==> config.mk <==
export PLATFORM = asap7
export DESIGN_NAME = gray_counter_n_flat
export DESIGN_NICKNAME = d
export VERILOG_FILES = /design/src/rtl/gray_counter_n_if.sv /design/src/rtl/gray_counter_n.sv /design/src/flat_wrapper.sv
export SDC_FILE = /design/constraint.sdc
export NUM_CORES = 1
export LEC_CHECK = 0
export BUFFER_PORTS_ARGS = -buffer_cell BUFx4_ASAP7_75t_R
export CAP_MARGIN = 20
export CORE_MARGIN = 1.5
export CORE_UTILIZATION = 46
export CORNER = BC
export DETAILED_ROUTE_END_ITERATION = 8
export GPL_ROUTABILITY_DRIVEN = 0
export GPL_TIMING_DRIVEN = 0
export PLACE_DENSITY = 0.79
export SLEW_MARGIN = 20
export SYNTH_ARGS = -nofsm -noshare
export SYNTH_HDL_FRONTEND = slang
export SYNTH_SLANG_ARGS = --single-unit
==> constraint.sdc <==
# times in ps, capacitances in fF
create_clock -name clk -period 200 [get_ports clk]
set_input_delay 10 -clock clk [delete_from_list [all_inputs] [get_ports clk]]
set_output_delay 10 -clock clk [all_outputs]
set_load 2 [all_outputs]
==> src/rtl/gray_counter_n_if.sv <==
// Control/status bundle for gray_counter_n: the counter sits on the slave side
// and the block that drives and observes it sits on the master side.
interface gray_counter_n_if #(
    parameter int WIDTH = 4
);
    logic             en;
    logic             up_dn;
    logic             load;
    logic [WIDTH-1:0] load_val;
    logic [WIDTH-1:0] gray_out;
    logic [WIDTH-1:0] bin_out;
    logic             tc;
    logic             wrap;

    modport master (
        output en, up_dn, load, load_val,
        input  gray_out, bin_out, tc, wrap
    );

    modport slave (
        input  en, up_dn, load, load_val,
        output gray_out, bin_out, tc, wrap
    );
endinterface

==> src/rtl/gray_counter_n.sv <==
// N-bit up/down Gray counter with parallel load, terminal count and wrap pulse.
// Define GRAY_COUNTER_SAT_EN to saturate at the end values instead of wrapping.
module gray_counter_n #(
    parameter int               WIDTH    = 4,
    parameter logic [WIDTH-1:0] RST_GRAY = '0
) (
    input  logic             clk,
    input  logic             rst,
    gray_counter_n_if.slave  bus
);

    localparam logic [WIDTH-1:0] MAX_BIN = '1;

    function automatic logic [WIDTH-1:0] gray2bin(input logic [WIDTH-1:0] g);
        logic [WIDTH-1:0] b;
        b[WIDTH-1] = g[WIDTH-1];
        for (int i = WIDTH - 2; i >= 0; i--) begin
            b[i] = b[i+1] ^ g[i];
        end
        return b;
    endfunction

    function automatic logic [WIDTH-1:0] bin2gray(input logic [WIDTH-1:0] b);
        return b ^ (b >> 1);
    endfunction

    // Step selection at the end value: saturating build holds, modulo build wraps.
    function automatic logic [WIDTH-1:0] end_step(input logic [WIDTH-1:0] cur,
                                                  input logic [WIDTH-1:0] stepped,
                                                  input logic             at_end_val);
`ifdef GRAY_COUNTER_SAT_EN
        return at_end_val ? cur : stepped;
`else
        if (at_end_val) begin
            return stepped;
        end
        return stepped | (cur & '0);
`endif
    endfunction

    logic [WIDTH-1:0] bin_p0;
    logic [WIDTH-1:0] gray_p0;
    logic             wrap_p0;

    logic [WIDTH-1:0] bin_step;
    logic [WIDTH-1:0] bin_nxt;
    logic             at_end;
    logic             wrap_nxt;

    always_comb begin
        at_end   = bus.up_dn ? (bin_p0 == MAX_BIN) : (bin_p0 == '0);
        bin_step = bus.up_dn ? (bin_p0 + WIDTH'(1)) : (bin_p0 - WIDTH'(1));
        bin_nxt  = end_step(bin_p0, bin_step, at_end);
`ifdef GRAY_COUNTER_SAT_EN
        wrap_nxt = 1'b0;
`else
        wrap_nxt = at_end;
`endif
    end

    // Stage p0: binary state with its Gray image registered beside it
    always_ff @(posedge clk) begin
        if (rst) begin
            bin_p0  <= gray2bin(RST_GRAY);
            gray_p0 <= RST_GRAY;
            wrap_p0 <= 1'b0;
        end else if (bus.load) begin
            bin_p0  <= gray2bin(bus.load_val);
            gray_p0 <= bus.load_val;
            wrap_p0 <= 1'b0;
        end else if (bus.en) begin
            bin_p0  <= bin_nxt;
            gray_p0 <= bin2gray(bin_nxt);
            wrap_p0 <= wrap_nxt;
        end else begin
            wrap_p0 <= 1'b0;
        end
    end

    assign bus.gray_out = gray_p0;
    assign bus.bin_out  = bin_p0;
    assign bus.wrap     = wrap_p0;
    // tc looks at the live enable/direction so it flags the step about to happen
    assign bus.tc       = bus.en & at_end;

endmodule

==> src/flat_wrapper.sv <==
// flat-port wrapper written by rule: the top's interface ports become plain ports
module gray_counter_n_flat 
#(
    parameter int               WIDTH    = 4,
    parameter logic [WIDTH-1:0] RST_GRAY = '0
)
  (clk, rst, bus_en, bus_up_dn, bus_load, bus_load_val, bus_gray_out, bus_bin_out, bus_tc, bus_wrap);
  gray_counter_n_if #(.WIDTH(WIDTH)) bus_i ();
  input  logic clk;
  input  logic rst;
  input wire logic [$bits(bus_i.en)-1:0] bus_en;
  input wire logic [$bits(bus_i.up_dn)-1:0] bus_up_dn;
  input wire logic [$bits(bus_i.load)-1:0] bus_load;
  input wire logic [$bits(bus_i.load_val)-1:0] bus_load_val;
  output wire logic [$bits(bus_i.gray_out)-1:0] bus_gray_out;
  output wire logic [$bits(bus_i.bin_out)-1:0] bus_bin_out;
  output wire logic [$bits(bus_i.tc)-1:0] bus_tc;
  output wire logic [$bits(bus_i.wrap)-1:0] bus_wrap;
  assign bus_i.en = bus_en;
  assign bus_i.up_dn = bus_up_dn;
  assign bus_i.load = bus_load;
  assign bus_i.load_val = bus_load_val;
  assign bus_gray_out = bus_i.gray_out;
  assign bus_bin_out = bus_i.bin_out;
  assign bus_tc = bus_i.tc;
  assign bus_wrap = bus_i.wrap;
  gray_counter_n #(.WIDTH(WIDTH), .RST_GRAY(RST_GRAY)) u_core (.clk(clk), .rst(rst), .bus(bus_i));
endmodule
==> results_dict.tcl <==
set metrics [dict create \
    synth_largest_area_cell "DFFHQNx1" \
    yosys_warnings 1 \
    max_stage_delay_ps 46 \
    ant_nets 0 \
    drive_gt1_frac 0.467 \
    dr.pass1.iters 2 \
    die_x_um 7.27 \
    slowest_stage "DFFHQNx1" \
    vias_per_cell 5.43 \
    synth.area.top_cells "DFFHQNx1, XNOR2x2, OR3x1" \
    finalSetupViolations 0 \
    fin_worst_skew_ps 1.53 \
    worstSetupPathType "reg -> reg" \
    clockBufferDepth 2 \
    synth_xor_area_frac 0.156 \
    vias 662 \
    syn-num-nets 80 \
    drv_cap 0 \
    relSlewSlack 0.834 \
    synth_comb_area_leader "simple AND/OR/NAND/NOR gates" \
    power_density_mw_per_mm2 18500 \
    synthCells 70 \
    yosysTopAreaCellShare 0.278 \
    tns_ps 0 \
    cp_num_buf_inv 1 \
    post-route-min-period_ps 194 \
    synth_compound_area_frac 0.167 \
    worst_pin_slew_ps 53.2 \
    core.rowCount 15 \
    grt_pass1_wl_um 292 \
    ys_seq_area_frac 0.278 \
    hold_viol 0 \
    max_freq_mhz 5150 \
    gr-usage-all-layers 0.0455 \
    setup.worst_path.end_class "register" \
    cts_tree "done" \
    syn_avg_cell_area_um2 0.120 \
    worstSetupStartpointType "register" \
    wl_per_cell_um 1.43 \
    synthAdderAreaFrac 0.0243 \
    worstPathCellList "INVx2 > FAx1 > XNOR2x1 > XNOR2x2 > OR3x1 > OA211x2 > NOR2x1" \
    synth_cell_types 23 \
    rsz0062_at_grt "no" \
    final_common_cell "BUFx4" \
    holdBufCountCts 1 \
    cp.arrival_ps 215 \
    layout_common_cells "BUFx4, OR3x1, INVx1, DFFHQNx1, BUFx2" \
    syn-cell-area_um2 8.40 \
    clkTransAtPathRegs_ps 12 \
    hp-class "in -> reg" \
    max-vdd-ir-drop_uv 4750 \
    clk_latency_ps 28 \
    slew_viol_final 0 \
    first_global_vias 681 \
    cts_max_level 1 \
    total_power_mw 0.211 \
    yosys.area_share.simple 0.278 \
    start_util 0.492 \
    fin_crit_sh 0.971 \
    ios 19 \
    cts-root-buf "BUFx2" \
    post-cts-setup-buffers 0 \
    design_area_um2 11.4 \
    drt-initial-drc-count 29 \
    dpl_cell_area_um2 11.1 \
    dp_cells 118 \
    overflow 0 \
    io_buffers 18 \
    clock_sinks 8 \
    cp.required_ps 221 \
    ctsResizeCount 0 \
    core_um2 17.1 \
    area_growth_pct 35.8 \
    dp_hpwl_um 142 \
    critPathMaxFanout 4 \
    fp.dieArea_um2 52.9 \
    cpLargestDelayFamily "XOR/XNOR gates" \
    p_leak_nw 7.25 \
    die_h_um 7.27 \
    fin_cells 122 \
    ys_ff_latch 8 \
    grt_start_max_net_pins 11 \
    nets 104 \
    cts_buffers 3 \
    drc 0 \
    routed_wirelength_um 175 \
    outcome "finished clean" \
    diodes 0 \
]
==> per-stage QoR <==
step | hold slack (ps) | setup slack [ps] | util
2_1_floorplan | 6.35 | 3.35 | -
3_3_place_gp | 26.4 | 2.27 | 0.651
3_5_place_dp | 26.4 | 0.391 | 0.651
4_1_cts | 2.38 | 5.64 | 0.668
5_1_grt | 1.37 | 2.00 | 0.668
6_report | 2.48 | 5.88 | 0.668
==> synth_stat cells <==
cell      number
BUFx2          3
XNOR2x2        6
OAI21x1        3
INVx2          3
NAND3x1        1
OA211x2        4
AND3x1         1
AND4x1         1
FAx1           1
OR2x2          2
AND5x1         1
XNOR2x1        2
DFFHQNx1       8
AOI21x1        1
NAND2x1        4
INVx3          1
NOR2x1         2
AND2x2         2
OR3x1          9
INVx1          8
OR4x1          2
AO32x1         1
AO21x1         4
==> cells by family (layout without fill, tap and decap cells) <==
kind of cell               count (synthesis)  after routing
DFF                                        8              8
buffers and inverters                     15             37
adders and majority gates                  1              1
xor gates and xnor gates                   8              8
and+or+nand+nor                           25             25
AOI/OAI and AO/OA                         13             13
==> flip-flops by register name (all words and copies together) (netlist names) <==
name	count
u_core.bus.bin_out	3
u_core.bus.gray_out	4
u_core.bus.wrap	1
==> final timing paths <==
kind	start	slack [ps]	end	cells past startpoint
setup reg to reg	u_core.bus.bin_out[1]$_SDFFE_PP0P_	6	u_core.bus.bin_out[2]$_SDFFE_PP0P_	7
setup / recovery	u_core.bus.bin_out[1]$_SDFFE_PP0P_	6	u_core.bus.bin_out[2]$_SDFFE_PP0P_	7
hold reg to reg	u_core.bus.gray_out[1]$_SDFFE_PP0P_	56	u_core.bus.gray_out[1]$_SDFFE_PP0P_	3
hold / removal	bus_load_val[3]	2	u_core.bus.gray_out[3]$_SDFFE_PP0P_	2
==> cell type report <==
class	count	area [µm²]
tap	30	0.875
clock buffer	3	0.219
multi-input combinational	47	5.25
timing repair buffer	19	1.91
sequential	8	2.33
buffer	3	0.219
fill	108	5.66
inverter	12	0.598
==> where the power goes <==
group	total, mW	internal (mW)	leakage [nW]	switching (mW)
clock	0.0416	0.0201	0.130	0.0215
sequential	0.0732	0.0683	1.29	0.00494
combinational	0.0964	0.0546	5.84	0.0418
total	0.211	0.143	7.25	0.0682
==> worst register-to-register path, delay by kind of cell, from the launching register on <==
kind | cells | stage delay, ps
compound gates | 1 | 26
simple gates | 2 | 28
buf+inv | 1 | 14
xor+xnor | 2 | 50
flops | 1 | 46
fa+ha+maj | 1 | 25
==> routing by layer <==
layer | routed length [µm] | track usage | share of wire | up-vias
M1 | - | - | - | 275
M2 | 64 | 0.0862 | 0.37 | 345
M3 | 79 | 0.0840 | 0.45 | 29
M4 | 21 | 0.0316 | 0.12 | 13
M5 | 10 | 0.0231 | 0.057 | 0
M6 | 0 | 0 | 0 | 0
M7 | 0 | 0 | 0 | -
Note: power is estimated with default switching activity, not from simulation.
